## src/rtl/fft_stream_ctrl.sv

```systemverilog
// Frame sequencer for a streaming FFT pipeline: turns the enable-stalled
// datapath into valid/ready streams, tracks fill so stale contents are never
// emitted, drains the last frame with zero injection and labels each output
// sample with its frame position and natural-order bin.
module fft_stream_ctrl #(
    parameter int FFT_N    = 1024,
    parameter int PIPE_LAT = 1033,
    parameter int DATA_W   = 16
) (
    input  logic                       clk,
    input  logic                       rst,
    input  logic                       s_valid,
    output logic                       s_ready,
    input  logic signed [DATA_W-1:0]   s_re,
    input  logic signed [DATA_W-1:0]   s_im,
    input  logic                       flush,
    output logic                       fft_enable,
    output logic [$clog2(FFT_N)-1:0]   fft_cnt,
    output logic signed [DATA_W-1:0]   fft_re,
    output logic signed [DATA_W-1:0]   fft_im,
    input  logic signed [DATA_W-1:0]   fft_res_re,
    input  logic signed [DATA_W-1:0]   fft_res_im,
    output logic                       m_valid,
    input  logic                       m_ready,
    output logic signed [DATA_W-1:0]   m_re,
    output logic signed [DATA_W-1:0]   m_im,
    output logic                       m_first,
    output logic                       m_last,
    output logic [$clog2(FFT_N)-1:0]   m_bin,
    output logic                       busy,
    output logic [15:0]                frame_cnt
);

    localparam int CW = $clog2(FFT_N);
    localparam int FW = $clog2(PIPE_LAT + 1);

    localparam logic [1:0] ST_IDLE  = 2'd0;
    localparam logic [1:0] ST_RUN   = 2'd1;
    localparam logic [1:0] ST_FLUSH = 2'd2;

    localparam logic [FW-1:0] FILL_FULL  = FW'(PIPE_LAT);
    localparam logic [FW-1:0] FLUSH_LAST = FW'(PIPE_LAT - 1);
    localparam logic [CW-1:0] IDX_LAST   = CW'(FFT_N - 1);

    logic [1:0]    r_state;
    logic [FW-1:0] r_fill;
    logic [FW-1:0] r_flush_cnt;
    logic [CW-1:0] r_fft_cnt;
    logic [CW-1:0] r_out_idx;
    logic [15:0]   r_frame_cnt;
    logic          r_flush_pend;

    logic w_in_flush;
    logic w_primed;
    logic w_flush_go;
    logic w_src_avail;
    logic w_go;
    logic w_adv;
    logic w_mvalid;
    logic w_xfer;
    logic w_flush_done;

    // Fill level saturates once the pipeline holds valid results.
    function automatic logic [FW-1:0] sat_inc_fill(input logic [FW-1:0] v);
        return (v == FILL_FULL) ? v : v + 1'b1;
    endfunction

    // Bit-reversed output index gives the natural-order bin number.
    function automatic logic [CW-1:0] bit_rev(input logic [CW-1:0] v);
        logic [CW-1:0] r;
        for (int i = 0; i < CW; i++) begin
            r[i] = v[CW-1-i];
        end
        return r;
    endfunction

    assign w_in_flush  = (r_state == ST_FLUSH);
    assign w_primed    = (r_fill == FILL_FULL);
    // Frame boundary reached with a pending flush: the cycle is spent
    // switching to FLUSH, so neither side may transfer.
    assign w_flush_go  = (r_state == ST_RUN) & r_flush_pend & (r_fft_cnt == '0);
    assign w_src_avail = w_in_flush | s_valid;
    assign w_go        = (m_ready | ~w_primed) & ~w_flush_go;
    assign w_adv       = w_src_avail & w_go;
    assign w_mvalid    = w_src_avail & w_primed & ~w_flush_go;
    assign w_xfer      = w_mvalid & m_ready;
    assign w_flush_done = w_in_flush & w_adv & (r_flush_cnt == FLUSH_LAST);

    assign s_ready    = ~w_in_flush & w_go;
    assign fft_enable = w_adv & rst;
    assign fft_cnt    = r_fft_cnt;
    assign fft_re     = w_in_flush ? '0 : s_re;
    assign fft_im     = w_in_flush ? '0 : s_im;
    assign m_valid    = w_mvalid;
    assign m_re       = fft_res_re;
    assign m_im       = fft_res_im;
    assign m_first    = w_mvalid & (r_out_idx == '0);
    assign m_last     = w_mvalid & (r_out_idx == IDX_LAST);
    assign m_bin      = bit_rev(r_out_idx);
    assign busy       = (r_state != ST_IDLE);
    assign frame_cnt  = r_frame_cnt;

    // Sequencer state: start on first accepted sample, drain at a frame boundary.
    always_ff @(posedge clk or negedge rst) begin
        if (!rst) begin
            r_state <= ST_IDLE;
        end else begin
            case (r_state)
                ST_IDLE:  if (w_adv)        r_state <= ST_RUN;
                ST_RUN:   if (w_flush_go)   r_state <= ST_FLUSH;
                ST_FLUSH: if (w_flush_done) r_state <= ST_IDLE;
                default:                    r_state <= ST_IDLE;
            endcase
        end
    end

    // Flush request latch and zero-injection counter.
    always_ff @(posedge clk or negedge rst) begin
        if (!rst) begin
            r_flush_pend <= 1'b0;
            r_flush_cnt  <= '0;
        end else begin
            if (w_flush_done) begin
                r_flush_pend <= 1'b0;
            end else if (flush && (r_state != ST_IDLE)) begin
                r_flush_pend <= 1'b1;
            end
            if (w_flush_done) begin
                r_flush_cnt <= '0;
            end else if (w_in_flush && w_adv) begin
                r_flush_cnt <= r_flush_cnt + 1'b1;
            end
        end
    end

    // Advance-driven counters: sample index, fill level and output position.
    always_ff @(posedge clk or negedge rst) begin
        if (!rst) begin
            r_fill    <= '0;
            r_fft_cnt <= '0;
            r_out_idx <= '0;
        end else if (w_flush_done) begin
            r_fill    <= '0;
            r_fft_cnt <= '0;
            r_out_idx <= '0;
        end else if (w_adv) begin
            r_fill    <= sat_inc_fill(r_fill);
            r_fft_cnt <= r_fft_cnt + 1'b1;
            if (w_mvalid) begin
                r_out_idx <= r_out_idx + 1'b1;
            end
        end
    end

    // Completed output frames survive the drain; only reset clears them.
    always_ff @(posedge clk or negedge rst) begin
        if (!rst) begin
            r_frame_cnt <= '0;
        end else if (w_xfer && (r_out_idx == IDX_LAST)) begin
            r_frame_cnt <= r_frame_cnt + 16'd1;
        end
    end

endmodule

```

## config.mk

```make
export PLATFORM = ihp-sg13g2
export DESIGN_NAME = fft_stream_ctrl
export DESIGN_NICKNAME = d
export VERILOG_FILES = /design/src/rtl/fft_stream_ctrl.sv
export SDC_FILE = /design/constraint.sdc
export NUM_CORES = 1
export LEC_CHECK = 0
export BUFFER_PORTS_ARGS = -buffer_cell sg13g2_buf_2
export CORE_UTILIZATION = 40
export CTS_CLUSTER_DIAMETER = 60
export DETAILED_ROUTE_END_ITERATION = 7
export GPL_ROUTABILITY_DRIVEN = 0
export GPL_TIMING_DRIVEN = 0
export PLACE_DENSITY = 0.81
export SYNTH_ARGS = -nofsm -noshare
export SYNTH_HDL_FRONTEND = slang
export SYNTH_SLANG_ARGS = --single-unit
export TNS_END_PERCENT = 5
```

## constraint.sdc

```tcl
create_clock -name clk -period 2.3 [get_ports clk]
set_input_delay 0.115 -clock clk [delete_from_list [all_inputs] [get_ports clk]]
set_output_delay 0.115 -clock clk [all_outputs]
set_load 0.01 [all_outputs]
```

# After elaboration in Yosys (flattened, before gate mapping)
# Cells that the tools add are included.
[totals]
register_bits = 61
inputBits = 69
[classes]
n_addsub = 5
eq_ne = 9
muxes = 18
n_bitwise = 18
reduce_logical = 14
[op_table]
columns = ["cell", "n"]
rows = [
  ["two-way mux 11 bit", 5],
  ["two-way mux 10 bit", 5],
  ["two-way mux 16 bit", 2],
  ["adder 11 x 1 -> 11 bit (second input constant)", 2],
  ["equality test 11 bit (second input constant)", 2],
  ["adder 10 x 1 -> 10 bit (second input constant)", 2],
  ["zero test 10 bit", 2],
  ["adder 16 x 1 -> 16 bit (second input constant)", 1],
  ["AND 1 bit", 13],
  ["equality test 10 bit (second input constant)", 1],
  ["nonzero test 2 bit", 5],
  ["two-way mux 2 bit", 3],
  ["one-hot mux 2 bit (3 select lines)", 1],
  ["inequality test 2 x 1 -> 1 bit (second input constant)", 2],
  ["inequality test 2 bit (second input constant)", 2],
  ["AND reduction 2 bit", 2],
  ["logical AND 1 bit", 3],
  ["NOT 1 bit", 3],
  ["AND reduction 3 bit", 1],
  ["equality test 2 x 1 -> 1 bit (second input constant)", 1],
  ["equality test 2 bit (second input constant)", 1],
  ["zero test 2 bit", 1],
  ["two-way mux 1 bit", 2],
  ["bitwise OR 1 bit", 2],
]

# Logic depth before layout (Yosys ltp)
# Gate-level depths: netlist (run 1).
[logic_depth]
depth_word = 10
ltp_mapped = 8
mapped_depth_nobuf = 6

# Worst setup path after synthesis (run 1)
# No wires, ideal clock.
[synth_path]
kind = "register to register"
start = "register r_fill[0]"
end = "register r_frame_cnt[8], in the netlist frame_cnt[8]"
setup_time_ns = 0.124
t_arrival_ns = 1.184
slack_ns = 0.992
path_stages_with_launch = 9
n_path_buf = 2
synth_period_minus_slack_ns = 1.308
path_cell_list = "dfrbpq_1 nand2b_1 nor4_2 and3_1 buf_8 and4_2 buf_8 nand3_1 xnor2_1"
[synth_between]
elab_chain_len = 5
[synth_lines]
columns = ["element", "line", "source"]
rows = [
  ["from (decl)", "46", "logic [FW-1:0] r_fill;"],
  ["from (signal assigned)", "147", "r_fill <= sat_inc_fill(r_fill);"],
  ["equality test 11 bit", "78", "assign w_primed = (r_fill == FILL_FULL);"],
  ["AND 1 bit (2 in series)", "85", "assign w_mvalid = w_src_avail & w_primed & ~w_flush_go;"],
  ["AND 1 bit", "86", "assign w_xfer = w_mvalid & m_ready;"],
  ["logical AND 1 bit", "159", "end else if (w_xfer && (r_out_idx == IDX_LAST)) begin"],
  ["to (signal assigned)", "160", "r_frame_cnt <= r_frame_cnt + 16'd1;"],
  ["to (decl)", "50", "logic [15:0] r_frame_cnt;"],
]
# No other way between the ends.
# A chain may end at the register's enable or synchronous reset.

# Worst setup path after layout (run 1)
[layout_path]
start = "register r_state[0]"
end = "output port m_first"
[layout_between]
elab_chain_len = 6
word_cells_on_any_way = 9
classes_between = "2 x eq/ne; 7 x bitwise"
[layout_lines]
columns = ["element", "line", "source"]
rows = [
  ["from (decl)", "45", "logic [1:0] r_state;"],
  ["from (signal assigned)", "106", "r_state <= ST_IDLE;"],
  ["from (signal assigned)", "109", "ST_IDLE: if (w_adv) r_state <= ST_RUN;"],
  ["from (signal assigned)", "110", "ST_RUN: if (w_flush_go) r_state <= ST_FLUSH;"],
  ["equality test 2 x 1 -> 1 bit", "81", "assign w_flush_go = (r_state == ST_RUN) & r_flush_pend & (r_fft_cnt == '0);"],
  ["AND 1 bit (2 in series)", "81", ""],
  ["NOT 1 bit", "85", ""],
  ["AND 1 bit *", "85", ""],
  ["AND 1 bit *", "97", "assign m_first = w_mvalid & (r_out_idx == '0);"],
  ["to (decl)", "27", "output logic m_first,"],
]
# Mark *: on every way between the ends. The rest lies on a longest branch, timed or not.

==> impl_metrics.ini, run 1 <==
[critical_path]
worstSetupPathType = flip-flop to output port
setup.worst_path.end_class = output port
reg2reg_slack_ns = 0.56
rr_worst_depth = 10
critPathLaunch = r_state[0]
cp_max_fo = 8
r2r-start = r_state[0]
cp.arrival_ns = 1.82
endpoint = m_first
worstSetupStartpointType = flip-flop
r2r-end = frame_cnt[3]
cp.required_ns = 2.18

[sta]
final_hold_viol_count = 0
drv_fanout = 1
period_needed_ns = 1.94
setup-violations-final = 0
fin_skew_ns = 0.00491
setup_tns_ns = 0
rsz0062_at_grt = false
fmax_mhz = 517
maxSlewHeadroom_pct = 84.1
worstMarginPinSlew_ns = 0.400
finalMaxSlewViolations = 0
period_share_pct = 84.2

[synth]
ys_warn_count = 1
syn_avg_cell_area_um2 = 16.5
netlist_area_um2 = 6040
synth_area_leaders = dfrbpq_1, and2_1, xnor2_1, xor2_1, buf_1
synthesis.nets = 435
synth.ff_latch_count = 61
yosys.area.top_type = dfrbpq_1
ys_top_cells_by_count = dfrbpq_1, and2_1, buf_1, nor2_1, xnor2_1
yosysUniqueCellTypes = 28
synth.top_cell.area_share_pct = 49.4
synth-seq-area-share_pct = 49.4
netlist_instances = 366
synthFlopType = dfrbpq_1
yosysMostFrequentCell = dfrbpq_1

[routing]
drt_iter0_markers = 186
via_per_inst = 5.63
dr.pass1.iters = 4
num_vias = 3100
drc = 0
ant_nets = 0
routedWlPerCell_um = 25.8
wirelength_um = 14200

[outcome]
violations = max-fanout violations
status = finished, violations left

[floorplan]
die_x_um = 158
core_area_um2 = 14800
start_util_pct = 40.8
taps = 0
ios = 175
die_area_um2 = 24900
rows = 32
die_height_um = 158

[cts]
clock_path_buffers = 2
numClockSinks = 61
cts_root_buf = buf_4
hold_buffers = 1
cts_max_level = 4
clk_latency_ns = 0.33
cts-resized-gates = 0
cts_made_buffers = 17
cts.clk_slew.worst_paths_ns = 0.03
cts_tree = done
cts_setup_buffers = 0

[run]
max-cap-violations = 0

[final_layout]
insertedDiodeCount = 0
nets = 619
drive_above_1_share_pct = 29.9
areaGrowthSynthToFinish_pct = 31.0

[global_route]
grt_pass1_wl_um = 21200
grt_usage_pct = 7.53
grt_overflow_total = 0
grt_max_degree = 17
grt_antenna_before_repair = 0
grt_pass1_vias = 3103

[power]
p_per_area_nw_per_um2 = 352
power.static_leakage_uw = 0.486
ir_drop_mv = 5.43
finalPower_uw = 2790

[placement]
port_buffers = 141
hpwl_um = 11500

[worst_hold_path]
hold_class = input pin to flip-flop
-- worst max-delay path: stages (launching register included) --
cell	delay (ns)
dfrbpq_1	0.20
nand2b_1	0.09
buf_1	0.09
buf_1	0.14
and2_1	0.12
a21oi_1	0.17
buf_1	0.14
buf_1	0.17
and2_1	0.15
and4_1	0.14
buf_2	0.09
-- flip-flops by register name, indices dropped and copies added, names as in the netlist --
signal,cells
frame_cnt,16
r_fill,11
r_flush_cnt,11
fft_cnt,10
r_out_idx,10
r_state,2
r_flush_pend,1
-- where the power goes --
group / internal [µW] / switching, µW / total [µW]
registers: 1540 / 79.8 / 1620
clock network: 527 / 293 / 820
logic: 177 / 168 / 345
-- metrics by stage --
stage / hold slack (ns) / instances / utilization [%] / setup slack, ns / instance area [µm²]
after floorplan: 0.212 / 366 / - / 0.992 / 6040
after global placement: 0.260 / 507 / 49.5 / 0.816 / 7320
after detailed placement: 0.273 / 528 / 50.5 / 0.584 / 7480
after global routing: 0.124 / 551 / 53.5 / 0.182 / 7910
final: 0.115 / 551 / 53.5 / 0.364 / 7910
after CTS: 0.0994 / 549 / 53.4 / 0.360 / 7900
-- worst min-delay path by stage --
stage | from | to | slack (ns) | cells past startpoint
floorplan | rst | fft_cnt[0] | 0.21 | 0
global placement | r_state[1] | r_state[0] | 0.26 | 1
detailed placement | r_state[1] | r_state[0] | 0.27 | 1
CTS | m_ready | r_out_idx[1] | 0.1 | 4
global route | m_ready | r_out_idx[1] | 0.12 | 4
finish | m_ready | r_out_idx[1] | 0.12 | 4
-- metal layers --
metal   routed length (µm)  share of wire [%]  global-route usage (%)
Metal3                5140                 36                    9.69
Metal5                  27               0.19                       0
Metal4                 297                2.1                       0
Metal2                8730                 62                    21.8
-- final cells by class --
type	count	area, µm²
multi-input combinational	252	2640
timing repair buffer	165	1460
buffer	47	379
clock inverter	3	16.3
fill	819	6890
clock buffer	17	392
inverter	6	32.7
sequential	61	2990
-- cells by family (layout without fill, tap and decap cells) --
logic type / Yosys count / in the layout / synth area share [%]
compound gates: 20 / 20 / 3.24
xor+xnor: 50 / 50 / 12.0
buf+inv: 53 / 238 / 6.81
flops: 61 / 61 / 49.4
mux: 2 / 2 / 0.600
simple gates: 180 / 180 / 27.9
-- layout by cell type, fill, tap and decap left out, types with 5 or more instances in the layout --
master | netlist | layout
and3_1 | 8 | 8
nand2_1 | 17 | 17
nand2b_1 | 5 | 5
and4_1 | 7 | 7
xnor2_1 | 27 | 27
buf_8 | 2 | 18
nand3_1 | 25 | 25
and2_1 | 49 | 49
a21oi_1 | 8 | 8
xor2_1 | 23 | 23
nor2_1 | 34 | 34
inv_1 | 6 | 9
buf_2 | 3 | 144
nand4_1 | 16 | 16
nor4_1 | 6 | 6
dfrbpq_1 | 61 | 61
o21ai_1 | 9 | 9
buf_1 | 42 | 65
(Power assumes the default switching activity.)
==> run 2, diff against run 1 <==
==> constraint.sdc (replaced) <==
create_clock -name clk -period 1.83 [get_ports clk]
set_input_delay 0.0915 -clock clk [delete_from_list [all_inputs] [get_ports clk]]
set_output_delay 0.0915 -clock clk [all_outputs]
set_load 0.01 [all_outputs]
==> run 2 against run 1 <==
Compared with the run above: routed wire length hardly changed; register-to-register slack worse by 0.38 ns; critical path type unchanged; first-iteration DRC count is 19% lower; critical path depth is 2 lower; sequential power is 26% higher; setup slack worse by 0.29 ns; the flow still finishes with violations (max-fanout violations); clock power is 26% higher; flip-flop and latch count stayed put; largest power group unchanged; highest routed layer unchanged.
==> impl_metrics.ini, run 2 (synthesized netlist as in run 1, its figures left out) <==
[floorplan]
die_area_um2 = 24900
die_height_um = 158
die_x_um = 158
taps = 0
core_area_um2 = 14800
ios = 175
start_util_pct = 40.8
rows = 32

[global_route]
grt_antenna_before_repair = 0
grt_pass1_wl_um = 21200
grt_overflow_total = 0
grt_usage_pct = 7.55
grt_max_degree = 17
grt_pass1_vias = 3107

[sta]
setup-violations-final = 0
rsz0062_at_grt = true
fin_skew_ns = 0.00511
fmax_mhz = 569
hold_slack_ns = 0.0910
worstMarginPinSlew_ns = 0.398
final_hold_viol_count = 0
finalMaxSlewViolations = 0
period_share_pct = 96.1
setup_tns_ns = 0
maxSlewHeadroom_pct = 84.1
drv_fanout = 1
period_needed_ns = 1.76

[routing]
ant_nets = 0
via_per_inst = 5.64
dr.pass1.iters = 4
routedWlPerCell_um = 25.8
drc = 0
num_vias = 3109
drt_iter0_markers = 150
wirelength_um = 14200

[critical_path]
reg2reg_slack_ns = 0.18
cp.arrival_ns = 1.67
cp.required_ns = 1.74
setup.worst_path.end_class = output port
r2r-start = r_fill[3]
r2r-end = r_out_idx[8]
rr_worst_depth = 8
worstSetupPathType = flip-flop to output port
cp_max_fo = 8
worstSetupStartpointType = flip-flop

[placement]
hpwl_um = 11500
post_dp_cell_area_um2 = 7480
dp_cells = 528
port_buffers = 141

[worst_hold_path]
min_to = r_out_idx[1]
hold_class = input pin to flip-flop
hold_depth = 4
hold_start = m_ready

[final_layout]
drive_above_1_share_pct = 30.9
layout_common_cells = buf_2, buf_1, dfrbpq_1
final_common_cell = buf_2
stdcell_area_um2 = 7930
fillers = 820
nets = 619
insertedDiodeCount = 0
multiInputGateArea_um2 = 2650
final_cells = 551
largest_register_ff_count = 16
areaGrowthSynthToFinish_pct = 31.3
regArea_um2 = 2990

[cts]
cts_max_level = 4
cts_made_buffers = 17
clock_path_buffers = 2
cts.clk_slew.worst_paths_ns = 0.03
numClockSinks = 61
cts_root_buf = buf_4
clk_latency_ns = 0.33
cts_tree = done

[power]
p_per_area_nw_per_um2 = 442
p_seq_share_pct = 58.2
power_frac_clock_pct = 29.4
p_sw_uw = 680
ir_drop_mv = 6.82
p_int_uw = 2830
switching_share_pct = 19.4
combPwrFrac_pct = 12.4
power.static_leakage_uw = 0.485
finalPower_uw = 3510

[run]
max-cap-violations = 0

[outcome]
violations = max-fanout violations
status = finished, violations left
## run 2: final cells by class
class                           count  share of cell area [%]
Buffer                             47                    4.78
Timing Repair Buffer              165                    18.6
Sequential cell                    61                    37.7
Multi-Input combinational cell    252                    33.4
Clock buffer                       17                    4.94
Inverter                            6                   0.412
Clock inverter                      3                   0.206
## run 2: worst max-delay path, cell delays in order (launching register included)
cell and delay [ns]:
dfrbpq_1 0.24, nand2b_1 0.10, nor4_2 0.21, and3_1 0.20, buf_8 0.08, buf_1 0.14, and2_1 0.15, and4_1 0.14
buf_2 0.09
## run 2: timing repair
item / CTS / global route
setup endpoints to repair: 2 / 14
gates resized for setup: 2 / 4
hold buffers: 1 / 0
hold endpoints to repair: 1 / 0
pin swaps: 0 / 0
setup buffers: 0 / 0
## run 2: worst max path at each step
stage | start | endpoint | slack, ns | depth (start not counted)
3_3_place_gp | r_flush_cnt[0] | r_out_idx[2] | 0.35 | 7
2_1_floorplan | r_fill[0] | frame_cnt[8] | 0.52 | 8
6_report | r_fill[3] | m_first | 0.07 | 8
5_1_grt | r_fill[3] | m_first | -0.07 | 8
4_1_cts | r_state[0] | fft_enable | 0.03 | 9
3_5_place_dp | r_state[0] | frame_cnt[10] | 0.11 | 10
## run 2: metrics by stage
step / setup WS, ns / util (%)
after floorplan: 0.522 / -
after global placement: 0.346 / 49.5
after detailed placement: 0.114 / 50.5
after CTS: 0.0308 / 53.4
after global routing: -0.0689 / 53.6
final: 0.0715 / 53.6
## run 2: power by group through the flow
stage | clock [µW] | combinational [µW] | sequential (µW)
after floorplan | 0 | 182 | 2060
after global placement | 0 | 415 | 2050
after detailed placement | 0 | 434 | 2060
after CTS | 1050 | 438 | 2040
after global routing | 1100 | 475 | 2060
final | 1030 | 435 | 2040
## run 2: routing by layer
layer	part of all wire (%)	GRT usage (%)	wire [µm]
Metal5	0.13	0	18
Metal4	2.5	0	357
Metal3	37	9.72	5200
Metal2	61	21.9	8620
